$ cat config.mk
export PLATFORM = asap7
export DESIGN_NAME = program_loader
export DESIGN_NICKNAME = d
export VERILOG_FILES = /design/src/rtl/loader_pkg.sv /design/src/rtl/byte_packer.sv /design/src/rtl/program_loader.sv
export SDC_FILE = /design/constraint.sdc
export NUM_CORES = 1
export LEC_CHECK = 0
export ABC_AREA = 1
export BUFFER_PORTS_ARGS = -buffer_cell BUFx2_ASAP7_75t_R
export CAP_MARGIN = 20
export CORE_MARGIN = 2
export CORE_UTILIZATION = 45
export CORNER = TC
export CTS_CLUSTER_DIAMETER = 8
export CTS_CLUSTER_SIZE = 30
export DETAILED_ROUTE_END_ITERATION = 16
export PLACE_DENSITY = 0.67
export SYNTH_ARGS = -nofsm -noshare
export SYNTH_HDL_FRONTEND = slang
export SYNTH_SLANG_ARGS = --single-unit
export TNS_END_PERCENT = 50
$ cat constraint.sdc
# times in ps, capacitances in fF
create_clock -name clk -period 1014 [get_ports clk]
set_clock_uncertainty 20 [all_clocks]
set_input_delay 202.8 -clock clk [delete_from_list [all_inputs] [get_ports clk]]
set_output_delay 202.8 -clock clk [all_outputs]
set_load 1 [all_outputs]
$ cat src/rtl/loader_pkg.sv
// Shared definitions for the program loader: FSM states and stream geometry.
package loader_pkg;

  localparam int unsigned LEN_W_DEF      = 16;
  localparam int unsigned BYTES_PER_WORD = 4;
  localparam int unsigned WORD_STRIDE    = 4;

  typedef enum logic [2:0] {
    LEN_HI = 3'd0,
    LEN_LO = 3'd1,
    LOAD   = 3'd2,
    WRITE  = 3'd3,
    CHK    = 3'd4,
    DONE   = 3'd5,
    ERR    = 3'd6
  } state_t;

endpackage

$ cat src/rtl/byte_packer.sv
// Big-endian byte packer: shifts bytes left into a 32-bit word.
// Ports:
//   clk, rst_n     clock, synchronous active-low reset
//   shift_en       shift byte_in into the low byte this cycle
//   byte_in        incoming stream byte
//   word           packed word (first byte ends up in bits 31:24)
//   count          bytes accepted into the current word (0..3)
//   full           high after the 4th shift, cleared by the next shift or reset
module byte_packer
  import loader_pkg::*;
(
  input  logic        clk,
  input  logic        rst_n,
  input  logic        shift_en,
  input  logic [7:0]  byte_in,
  output logic [31:0] word,
  output logic [1:0]  count,
  output logic        full
);

  logic [31:0] r_word;
  logic [1:0]  r_count;
  logic        r_full;

  // Shift register and byte counter; counter wraps naturally after 4 bytes.
  always_ff @(posedge clk) begin
    if (!rst_n) begin
      r_word  <= '0;
      r_count <= '0;
      r_full  <= 1'b0;
    end else if (shift_en) begin
      r_word  <= {r_word[23:0], byte_in};
      r_count <= r_count + 2'd1;
      r_full  <= (r_count == 2'(BYTES_PER_WORD - 1));
    end
  end

  assign word  = r_word;
  assign count = r_count;
  assign full  = r_full;

endmodule

$ cat src/rtl/program_loader.sv
// Program loader: receives a length-prefixed byte stream, packs it big-endian
// into 32-bit words, writes them to instruction memory and releases the CPU
// once the whole image is in place.
// Optional feature: define PROGRAM_LOADER_CHECKSUM_EN to require a trailing
// XOR checksum byte before the CPU is released.
// Ports:
//   clk, rst_n          clock, synchronous active-low reset
//   byte_valid/data     stream input, transfers when byte_valid && byte_ready
//   byte_ready          loader can accept a byte (decoded from state)
//   mem_we/addr/wdata   instruction-memory write port, one pulse per word
//   cpu_hold            stalls the CPU until a successful load
//   done, error         terminal status flags
//   words_loaded        words written so far
module program_loader
  import loader_pkg::*;
#(
  parameter logic [31:0] BASE_ADDR = 32'h0000_0000,
  parameter int unsigned MAX_WORDS = 1024,
  parameter int unsigned LEN_W     = LEN_W_DEF
) (
  input  logic             clk,
  input  logic             rst_n,
  input  logic             byte_valid,
  input  logic [7:0]       byte_data,
  output logic             byte_ready,
  output logic             mem_we,
  output logic [31:0]      mem_addr,
  output logic [31:0]      mem_wdata,
  output logic             cpu_hold,
  output logic             done,
  output logic             error,
  output logic [LEN_W-1:0] words_loaded
);

`ifdef PROGRAM_LOADER_CHECKSUM_EN
  localparam state_t FIN_ST = CHK;
`else
  localparam state_t FIN_ST = DONE;
`endif

  state_t           r_state, w_state_nx;
  logic [7:0]       r_len_hi;
  logic [LEN_W-1:0] r_len;
  logic [LEN_W-1:0] r_words;
  logic [LEN_W-1:0] w_words_inc;
  logic [LEN_W-1:0] w_len;
  logic [31:0]      r_addr;
  logic             r_we;
  logic             r_hold;
  logic             r_done;
  logic             r_error;
  logic             w_accept;
  logic             w_shift;
  logic [31:0]      w_word;
  logic [1:0]       w_count;
  logic             w_full;
`ifdef PROGRAM_LOADER_CHECKSUM_EN
  logic [7:0]       r_csum;
`endif

  assign byte_ready  = (r_state == LEN_HI) || (r_state == LEN_LO) ||
                       (r_state == LOAD)   || (r_state == CHK);
  assign w_accept    = byte_valid && byte_ready;
  assign w_shift     = w_accept && (r_state == LOAD);
  assign w_len       = LEN_W'({r_len_hi, byte_data});
  assign w_words_inc = r_words + LEN_W'(1);

  byte_packer u_packer (
    .clk      (clk),
    .rst_n    (rst_n),
    .shift_en (w_shift),
    .byte_in  (byte_data),
    .word     (w_word),
    .count    (w_count),
    .full     (w_full)
  );

  // Next-state decode.
  always_comb begin
    w_state_nx = r_state;
    case (r_state)
      LEN_HI: if (w_accept) w_state_nx = LEN_LO;
      LEN_LO: begin
        if (w_accept) begin
          if (w_len == '0)                          w_state_nx = FIN_ST;
          else if (32'(w_len) > 32'(MAX_WORDS))     w_state_nx = ERR;
          else                                      w_state_nx = LOAD;
        end
      end
      LOAD:   if (w_accept && (w_count == 2'(BYTES_PER_WORD - 1))) w_state_nx = WRITE;
      WRITE:  w_state_nx = (w_words_inc < r_len) ? LOAD : FIN_ST;
`ifdef PROGRAM_LOADER_CHECKSUM_EN
      CHK:    if (w_accept) w_state_nx = (byte_data == r_csum) ? DONE : ERR;
`endif
      default: w_state_nx = r_state;
    endcase
  end

  // State register, registered outputs and counters.
  always_ff @(posedge clk) begin
    if (!rst_n) begin
      r_state  <= LEN_HI;
      r_len_hi <= '0;
      r_len    <= '0;
      r_words  <= '0;
      r_addr   <= BASE_ADDR;
      r_we     <= 1'b0;
      r_hold   <= 1'b1;
      r_done   <= 1'b0;
      r_error  <= 1'b0;
`ifdef PROGRAM_LOADER_CHECKSUM_EN
      r_csum   <= '0;
`endif
    end else begin
      r_state <= w_state_nx;
      r_we    <= (w_state_nx == WRITE);
      r_hold  <= (w_state_nx != DONE);
      r_done  <= (w_state_nx == DONE);
      r_error <= (w_state_nx == ERR);
      if ((r_state == LEN_HI) && w_accept) r_len_hi <= byte_data;
      if ((r_state == LEN_LO) && w_accept) r_len    <= w_len;
      if (r_state == WRITE) begin
        r_addr  <= r_addr + 32'(WORD_STRIDE);
        r_words <= w_words_inc;
      end
`ifdef PROGRAM_LOADER_CHECKSUM_EN
      if (w_shift) r_csum <= r_csum ^ byte_data;
`endif
    end
  end

  assign mem_we       = r_we;
  assign mem_addr     = r_addr;
  // Present the word only once all four bytes are in; zero while filling.
  assign mem_wdata    = w_full ? w_word : 32'h0;
  assign cpu_hold     = r_hold;
  assign done         = r_done;
  assign error        = r_error;
  assign words_loaded = r_words;

endmodule

==> results of run 1 <==
==> cell usage after synthesis (4+ instances only) <==
cell type and instances:
XOR2x2 13, AOI21x1 74, NAND2x1 49, NAND3x1 10, AND2x2 22, AND4x1 9
AOI211x1 4, AO21x1 68, NOR3x1 6, INVx1 103, AND3x1 36, BUFx2 33
MAJx2 5, OAI21x1 20, DFFHQNx1 112, OA211x2 11, NOR2x2 5, OA21x2 46
NOR2x1 79
==> state kept, by name (all words and copies together), names as in the netlist <==
register,cells
u_packer.word,32
mem_addr,30
r_len,16
words_loaded,16
r_len_hi,8
r_state,3
u_packer.count,2
cpu_hold,1
done,1
error,1
mem_we,1
u_packer.full,1
==> path summary, 6_finish.rpt <==
| kind | slack, ps | to | cells past startpoint |
|---|---|---|---|
| worst min register to register | 33 | u_packer.word[28]$_SDFFE_PN0P_ | 1 |
| worst max-delay path | 505 | done$_SDFF_PN0_ | 6 |
| worst max register to register | 505 | done$_SDFF_PN0_ | 6 |
| worst min-delay path | 33 | u_packer.word[28]$_SDFFE_PN0P_ | 1 |
==> per-stage QoR <==
stage | hold slack, ps | power [mW] | setup slack [ps]
2_1_floorplan | 30.1 | 0.228 | 561
3_3_place_gp | 33.7 | 0.236 | 467
3_5_place_dp | 34.4 | 0.237 | 464
4_1_cts | 33.7 | 0.312 | 498
5_1_grt | 35.6 | 0.321 | 474
6_report | 33.2 | 0.311 | 505
==> cells by family after synthesis <==
| group | Yosys count | synth area share |
|---|---|---|
| fa+ha+maj | 5 | 0.00741 |
| buf+inv | 141 | 0.0823 |
| other cells | 1 | 0.000494 |
| flops | 112 | 0.369 |
| compound gates | 225 | 0.270 |
| xor+xnor | 13 | 0.0235 |
| simple gates | 228 | 0.248 |
==> area by class of cell <==
| type | instances | area (um^2) | share of cell area |
|---|---|---|---|
| multi-input cells | 471 | 48.6 | 0.494 |
| repair buffers | 96 | 7.04 | 0.0716 |
| tie cells | 2 | 0.0875 | 0.000889 |
| clock inverters | 3 | 0.554 | 0.00563 |
| inverters | 106 | 4.69 | 0.0477 |
| flip-flops and latches | 112 | 32.7 | 0.332 |
| clock buffers | 13 | 1.75 | 0.0178 |
| well taps | 102 | 2.97 | 0.0302 |
==> layout by cell type (no fill, tap or decap), types with 3 or more instances in the layout <==
cell | synthesis | layout
BUFx3 | 1 | 3
INVx1 | 103 | 102
NOR2x1 | 79 | 79
DFFHQNx1 | 112 | 112
BUFx4 | 0 | 9
INVx2 | 3 | 4
MAJx2 | 5 | 5
XOR2x2 | 13 | 13
NOR2x2 | 5 | 5
AND2x2 | 22 | 22
OR2x2 | 3 | 3
AND4x1 | 9 | 9
NAND2x2 | 3 | 3
NAND2x1 | 49 | 49
AOI21x1 | 74 | 74
OR3x1 | 3 | 3
BUFx2 | 33 | 94
OAI21x1 | 20 | 20
NAND3x1 | 10 | 10
OA21x2 | 46 | 46
AO21x1 | 68 | 68
AND3x1 | 36 | 36
OA211x2 | 11 | 11
NOR3x1 | 6 | 6
AOI211x1 | 4 | 4
==> where the power goes <==
| group | switching, mW | leakage (nW) | internal, mW |
|---|---|---|---|
| logic | 0.0401 | 62.9 | 0.0312 |
| clock network | 0.0452 | 2.73 | 0.0350 |
| registers | 0.0118 | 24.7 | 0.147 |
==> routing by layer <==
metal	share of wire	wire, um
M2	0.40	690
M3	0.48	828
M4	0.088	153
M5	0.035	61
M6	0	0
M7	0	0
==> worst register-to-register path, stage delays in order (launching register included) <==
cell and delay (ps):
DFFHQNx1 69, INVx1 29, AND3x1 126, INVx1 144
OAI21x1 72, OAI21x1 24, NOR2x1 13
==> results.json, run 1 <==
{
  "status": "completed",
  "syn_inst": 725,
  "syn_area_um2": 88.6,
  "via_per_inst": 6.72,
  "utilization": 0.513,
  "rsz0062_at_grt": "false",
  "start_kind": "flop",
  "cts_tree": "done",
  "diodes": 0,
  "grt_pass1_wl_mm": 2.82,
  "tightest_slew_ps": 257,
  "crit_buf_inv": 2,
  "grt_pass1_vias": 5852,
  "clockBufferDepth": 2,
  "die_w_um": 18.0,
  "stdcell_area_um2": 98.4,
  "cellLeakagePower_nw": 90.3,
  "initial_core_util": 0.462,
  "crit_required_ps": 1048,
  "synth-seq-cells": 112,
  "yosys_warnings": 1,
  "num-fill-cells": 1038,
  "die_area_um2": 325,
  "cp_top_family": "buffers and inverters",
  "critPathKind": "reg -> reg",
  "cellPowerDensity_nw_per_um2": 3160,
  "cpPeakStageDelay_ps": 141,
  "areaGrowthSynthToFinish_pct": 11.0,
  "io_pins": 96,
  "fmax_mhz": 1960,
  "arrival_ps": 543,
  "period_share": 0.502,
  "m2_usage": 0.140,
  "htree_levels": 3,
  "routed-via-count": 6082,
  "finalSetupViolations": 0,
  "crit_path_max_fanout": 27,
  "path_clk_slew_ps": 32,
  "grt_max_degree": 64,
  "gp_congestion": 0.552,
  "cts_hold_buf": 0,
  "synth.area.top_cells": "DFFHQNx1 37%, AOI21x1 9.7%, NOR2x1 7.8%",
  "hold_class": "reg -> reg",
  "cts_resized": 0,
  "yosysSeqAreaShare": 0.369,
  "max-slew-margin-rel": 0.196,
  "dp_cells": 889,
  "wl_per_cell_um": 1.91,
  "setup_tns_ps": 0,
  "synth_cell_type_count": 29,
  "vdd_drop_max_v": 0.000889,
  "postCtsSetupBuffers": 0,
  "crit_start": "r_state[1]$_SDFF_PN0_",
  "yosysTopAreaCell": "DFFHQNx1",
  "port_buffers": 93,
  "clock-sinks": 112,
  "maxCapViolCount": 0,
  "synthFlopType": "DFFHQNx1",
  "report.final.slew_viol_count": 0,
  "grtUsageTotal": 0.0650,
  "ctsRootBufferMaster": "BUFx4",
  "top_usage_layer": "M2",
  "remaining_drc_errors": 0,
  "hold_viol": 0,
  "worst_setup_path_end_kind": "flop",
  "synth_top_area_frac": 0.369,
  "hp-start": "u_packer.word[28]$_SDFFE_PN0P_",
  "path_cells": "INVx1 -> AND3x1 -> INVx1 -> OAI21x1 -> OAI21x1 -> NOR2x1",
  "dpl.hpwl_mm": 1.31,
  "m3_usage": 0.129,
  "drtIter0Drc": 169,
  "dpl-instance-area_um2": 96.1,
  "critPathSlowestCell": "INVx1",
  "clkLatencyLatePin_ps": 68,
  "fin_nets": 809,
  "drive_gt1_frac": 0.280,
  "min_period_ps": 509,
  "core-area_um2": 192,
  "cts_made_buffers": 9,
  "timing.rr.start": "r_state[1]$_SDFF_PN0_",
  "placementRows": 51,
  "avgSynthCellArea_um2": 0.122,
  "async_reset_ff_frac": 0,
  "drt-pass1-iter-count": 4,
  "overflow": 0,
  "stdcell_count": 905,
  "ant_nets": 0,
  "die_y_um": 18.0,
  "wirelength_mm": 1.73,
  "grt_util_m4": 0.0284
}
Power figures use the tool's default switching activity.
==> run 2, diff against run 1 <==
Settings changed: PLACE_DENSITY 0.67 to 0.69.
Clock period 1014 ps to 430 ps, I/O delays scaled along.
==> run 2 against run 1 <==
Net effect:
- setup slack worse by 500 ps
- fmax is 20% higher
- die area stayed put
- largest power group unchanged
==> results.json, run 2 (synthesized netlist as in run 1, its figures left out) <==
{
  "grtUsageTotal": 0.0671,
  "arrival_ps": 459,
  "wirelength_mm": 1.81,
  "tightest_slew_ps": 143,
  "report.final.slew_viol_count": 0,
  "period_share": 0.989,
  "ctsRootBufferMaster": "BUFx4",
  "diodes": 0,
  "clockBufferDepth": 2,
  "vdd_drop_max_v": 0.00234,
  "die_y_um": 18.0,
  "cts_tree": "done",
  "die_w_um": 18.0,
  "worst_setup_path_end_kind": "flop",
  "start_kind": "flop",
  "crit_path_max_fanout": 7,
  "hold_class": "in -> reg",
  "path_clk_slew_ps": 32,
  "ant_nets": 0,
  "fin_nets": 837,
  "largest_register_ff_count": 32,
  "hp-start": "byte_data[2]",
  "placementRows": 51,
  "layout_commonest_cell": "DFFHQNx1",
  "max-slew-margin-rel": 0.552,
  "routed-via-count": 6241,
  "final_cell_mix": "112 x DFFHQNx1, 102 x INVx1, 95 x BUFx2",
  "overflow": 0,
  "clock-sinks": 112,
  "via_per_inst": 6.69,
  "dpl.hpwl_mm": 1.38,
  "grt_pass1_wl_mm": 2.91,
  "cts_made_buffers": 9,
  "clkLatencyLatePin_ps": 67,
  "crit_required_ps": 463,
  "port_buffers": 93,
  "io_pins": 96,
  "drive_gt1_frac": 0.308,
  "min_period_ps": 425,
  "utilization": 0.525,
  "gp_congestion": 0.553,
  "die_area_um2": 325,
  "hold_viol": 0,
  "core-area_um2": 192,
  "setup_tns_ps": 0,
  "dp_cells": 904,
  "ff2ff_setup_slack_ps": 5,
  "wl_per_cell_um": 1.94,
  "drt-pass1-iter-count": 4,
  "grt_pass1_vias": 6017,
  "maxCapViolCount": 0,
  "areaGrowthSynthToFinish_pct": 13.7,
  "crit_start": "words_loaded[3]$_SDFFE_PN0P_",
  "remaining_drc_errors": 0,
  "drtIter0Drc": 165,
  "htree_levels": 3,
  "rsz0062_at_grt": "true",
  "status": "completed",
  "stdcell_count": 933,
  "finalSetupViolations": 0,
  "timing.rr.start": "words_loaded[3]$_SDFFE_PN0P_",
  "cellPowerDensity_nw_per_um2": 7310,
  "fmax_mhz": 2350,
  "cellLeakagePower_nw": 95.3,
  "initial_core_util": 0.462,
  "grt_max_degree": 47,
  "critPathKind": "reg -> reg"
}
run 2: cell types whose count changed in the layout (fill, tap and decap cells not counted), sizes merged:
cell	before	now
BUF	109	138
CKINVDC	1	0
run 2: routing by layer:
metal / track usage / wire [um] / vias to the layer above
M1: - / - / 2561
M2: 0.139 / 670 / 3342
M3: 0.139 / 893 / 266
M4: 0.0304 / 183 / 72
M5: 0.0184 / 62 / 0
M6: 0 / 0 / 0
M7: 0 / 0 / -
run 2: path summary, 6_finish.rpt:
kind / end / cells after the start
hold reg to reg: r_len[10]$_SDFFE_PN0P_ / 1
setup reg to reg: error$_SDFF_PN0_ / 13
hold / removal: r_len[2]$_SDFFE_PN0P_ / 2
setup / recovery: error$_SDFF_PN0_ / 13
run 2: repair_timing:
item / in CTS / in global routing
hold endpoints to repair: 0 / 0
pin swaps: 1 / 12
setup buffers: 5 / 8
resized for setup: 0 / 3
cloned: 0 / 0
endpoints found under the setup margin: 2 / 4
hold buffers: 0 / 0
run 2: final cells by class:
type | count | area, um^2
clock buffer | 14 | 1.74
sequential | 112 | 32.7
clock inverter | 2 | 0.219
multi-input combinational | 471 | 48.8
tie | 2 | 0.0875
inverter | 106 | 4.69
timing repair buffer | 124 | 9.55
fill | 1012 | 91.1
tap | 102 | 2.97
run 2: critical path, stage by stage (launching register included):
cell,delay (ps)
DFFHQNx1,68
NOR2x2,22
NAND2x2,25
NOR2x2,27
NAND3x2,35
NAND2x1,24
XOR2x2,39
AOI21x1,11
NAND3x1,28
NOR3x1,25
NOR2x1,21
OAI21x1,22
BUFx3,28
NOR3x1,13
run 2: report_power, final:
part / switching, mW / internal [mW] / leakage (nW)
combinational: 0.0990 / 0.0825 / 68.1
clock: 0.104 / 0.0773 / 2.48
sequential: 0.0270 / 0.347 / 24.7
run 2: per-stage QoR:
| stage | hold WS (ps) | setup WS (ps) | power [mW] | instance area (um^2) |
|---|---|---|---|---|
| after floorplan | 30.1 | 8.20 | 0.538 | 88.6 |
| after global placement | 33.5 | 9.60 | 0.558 | 97.4 |
| after detailed placement | 34.0 | -4.74 | 0.561 | 97.4 |
| after CTS | 19.4 | 0.353 | 0.731 | 99.8 |
| after global routing | 17.7 | -10.3 | 0.759 | 101 |
| final | 22.2 | 4.55 | 0.737 | 101 |
==> run 3, diff against run 2 <==
Settings changed: CORE_ASPECT_RATIO set to 0.9.
Clock period 430 ps to 380 ps, I/O delays scaled along.
==> run 3 against run 2 <==
Net effect:
- the flow now finishes with violations (negative setup slack)
- global-route usage rose by 0.21 points
- clock power grew 17%
- wire length is 2.6% higher
- sequential power rose by 13%
- combinational power grew 24%
- die area hardly changed
- fmax grew 4.5%
- worst hold slack worse by 8.4 ps
- largest power group unchanged
==> results.json, run 3 (synthesized netlist as in run 1, its figures left out) <==
{
  "rsz0062_at_grt": "true",
  "m3_usage": 0.140,
  "overflow": 0,
  "grt_pass1_wl_mm": 2.98,
  "maxCapViolCount": 0,
  "grt_util_m4": 0.0337,
  "clkLatencyLatePin_ps": 68,
  "min_period_ps": 407,
  "timing.rr.start": "words_loaded[3]$_SDFFE_PN0P_",
  "ant_nets": 0,
  "core-area_um2": 190,
  "route.m4.wl_um": 199,
  "layout_commonest_cell": "DFFHQNx1",
  "m2_usage": 0.148,
  "dpl.hpwl_mm": 1.43,
  "total_power_mw": 0.857,
  "fin_nets": 879,
  "grt_max_degree": 47,
  "diodes": 0,
  "largest_register_ff_count": 32,
  "dp_cells": 936,
  "critPathKind": "reg -> reg",
  "die_area_um2": 325,
  "period_share": 1.07,
  "worstHoldEndpoint": "r_len[4]$_SDFFE_PN0P_",
  "final_cell_mix": "112 x DFFHQNx1, 97 x INVx1, 94 x BUFx2",
  "multi_input_area_um2": 49.2,
  "start_kind": "flop",
  "worst_setup_path_end_kind": "flop",
  "hp-start": "byte_data[4]",
  "die_w_um": 18.8,
  "r2r-end": "done$_SDFF_PN0_",
  "arrival_ps": 442,
  "failed_checks": "negative setup slack",
  "routed-via-count": 6413,
  "wl_m3_um": 914,
  "vdd_drop_max_v": 0.00279,
  "report.final.slew_viol_count": 0,
  "clockBufferDepth": 2,
  "cts_tree": "done",
  "port_buffers": 93,
  "r2r_cells": 17,
  "drtIter0Drc": 149,
  "crit_required_ps": 415,
  "drt-pass1-iter-count": 4,
  "die_y_um": 17.3,
  "drive_gt1_frac": 0.353,
  "placementRows": 48,
  "hold_depth": 2,
  "tightest_slew_ps": 145,
  "cellLeakagePower_nw": 105,
  "ctsRootBufferMaster": "BUFx4",
  "path_clk_slew_ps": 29,
  "ff2ff_setup_slack_ps": -27,
  "hold_viol": 0,
  "finalSetupViolations": 6,
  "stdcell_area_um2": 105,
  "top_usage_layer": "M2",
  "initial_core_util": 0.465,
  "setup_ws_ps": -27.2,
  "status": "complete, but fails checks",
  "areaGrowthSynthToFinish_pct": 18.6,
  "drt-m2-wl_um": 696,
  "htree_levels": 3,
  "dpl-instance-area_um2": 101,
  "cts_hold_buf": 0,
  "num-fill-cells": 1022,
  "cellPowerDensity_nw_per_um2": 8160,
  "hold_class": "in -> reg",
  "gp_congestion": 0.536,
  "cts_made_buffers": 9,
  "stdcell_count": 969,
  "grt_pass1_vias": 6183,
  "max-slew-margin-rel": 0.547,
  "wl_per_cell_um": 1.92,
  "fmax_mhz": 2460,
  "wirelength_mm": 1.86,
  "remaining_drc_errors": 0,
  "ff_latch_area_um2": 32.7,
  "grtUsageTotal": 0.0691,
  "clock-sinks": 112,
  "io_pins": 96,
  "via_per_inst": 6.62,
  "crit_path_max_fanout": 4
}
## run 3: repair_timing
item,CTS,global route
pin swaps,11,24
endpoints found under the setup margin,6,8
setup buffers,6,11
gates resized for setup,3,11
## run 3: where the power goes
group / internal (mW) / switching, mW
Clock: 0.0952 / 0.116
Combinational: 0.106 / 0.119
Sequential: 0.393 / 0.0282
## run 3: area by class of cell
cell class              instances  share of cell area
clock inverters                 2             0.00180
well taps                      96              0.0267
clock buffers                  14              0.0178
repair buffers                166               0.128
flip-flops and latches        112               0.311
tie cells                       2            0.000833
inverters                     106              0.0454
multi-input cells             471               0.468
## run 3: how the worst max path moves through the flow
stage                            startpoint                   to  cells after the start
4_1_cts        words_loaded[1]$_SDFFE_PN0P_      done$_SDFF_PN0_                     15
6_report       words_loaded[3]$_SDFFE_PN0P_      done$_SDFF_PN0_                     17
3_5_place_dp   words_loaded[5]$_SDFFE_PN0P_      done$_SDFF_PN0_                     15
3_3_place_gp   words_loaded[5]$_SDFFE_PN0P_      done$_SDFF_PN0_                     16
2_1_floorplan  words_loaded[0]$_SDFFE_PN0P_  cpu_hold$_SDFF_PN1_                     16
5_1_grt        words_loaded[6]$_SDFFE_PN0P_     error$_SDFF_PN0_                     14
## run 3: metrics by stage
stage	utilization	setup TNS (ps)	setup slack [ps]	hold slack [ps]
after floorplan	-	-148	-38.5	30.1
after global placement	0.528	-122	-25.6	33.3
after detailed placement	0.528	-188	-38.1	34.1
after CTS	0.544	-151	-30.3	11.0
after global routing	0.552	-232	-44.0	7.53
final	0.552	-138	-27.2	13.9
## run 3: worst max-delay path: stages, from the launching register on
cell	delay, ps
DFFHQNx1	68
NOR2x2	18
NAND2x2	21
NOR2x2	25
BUFx3	25
XOR2x2	37
NAND2x1	14
NAND2x1	18
AND2x4	22
INVx2	7
OAI21x1	12
NAND2x1	11
NAND2x1	16
NOR2x1	17
BUFx3	22
AOI21x1	13
OAI21x1	13
NOR2x1	12
## run 3: layer usage
| metal | vias to the layer above | share of wire |
|---|---|---|
| M6 | 0 | 0 |
| M3 | 278 | 0.49 |
| M4 | 62 | 0.11 |
| M5 | 0 | 0.025 |
| M2 | 3428 | 0.37 |
| M1 | 2645 | - |
| M7 | - | 0 |
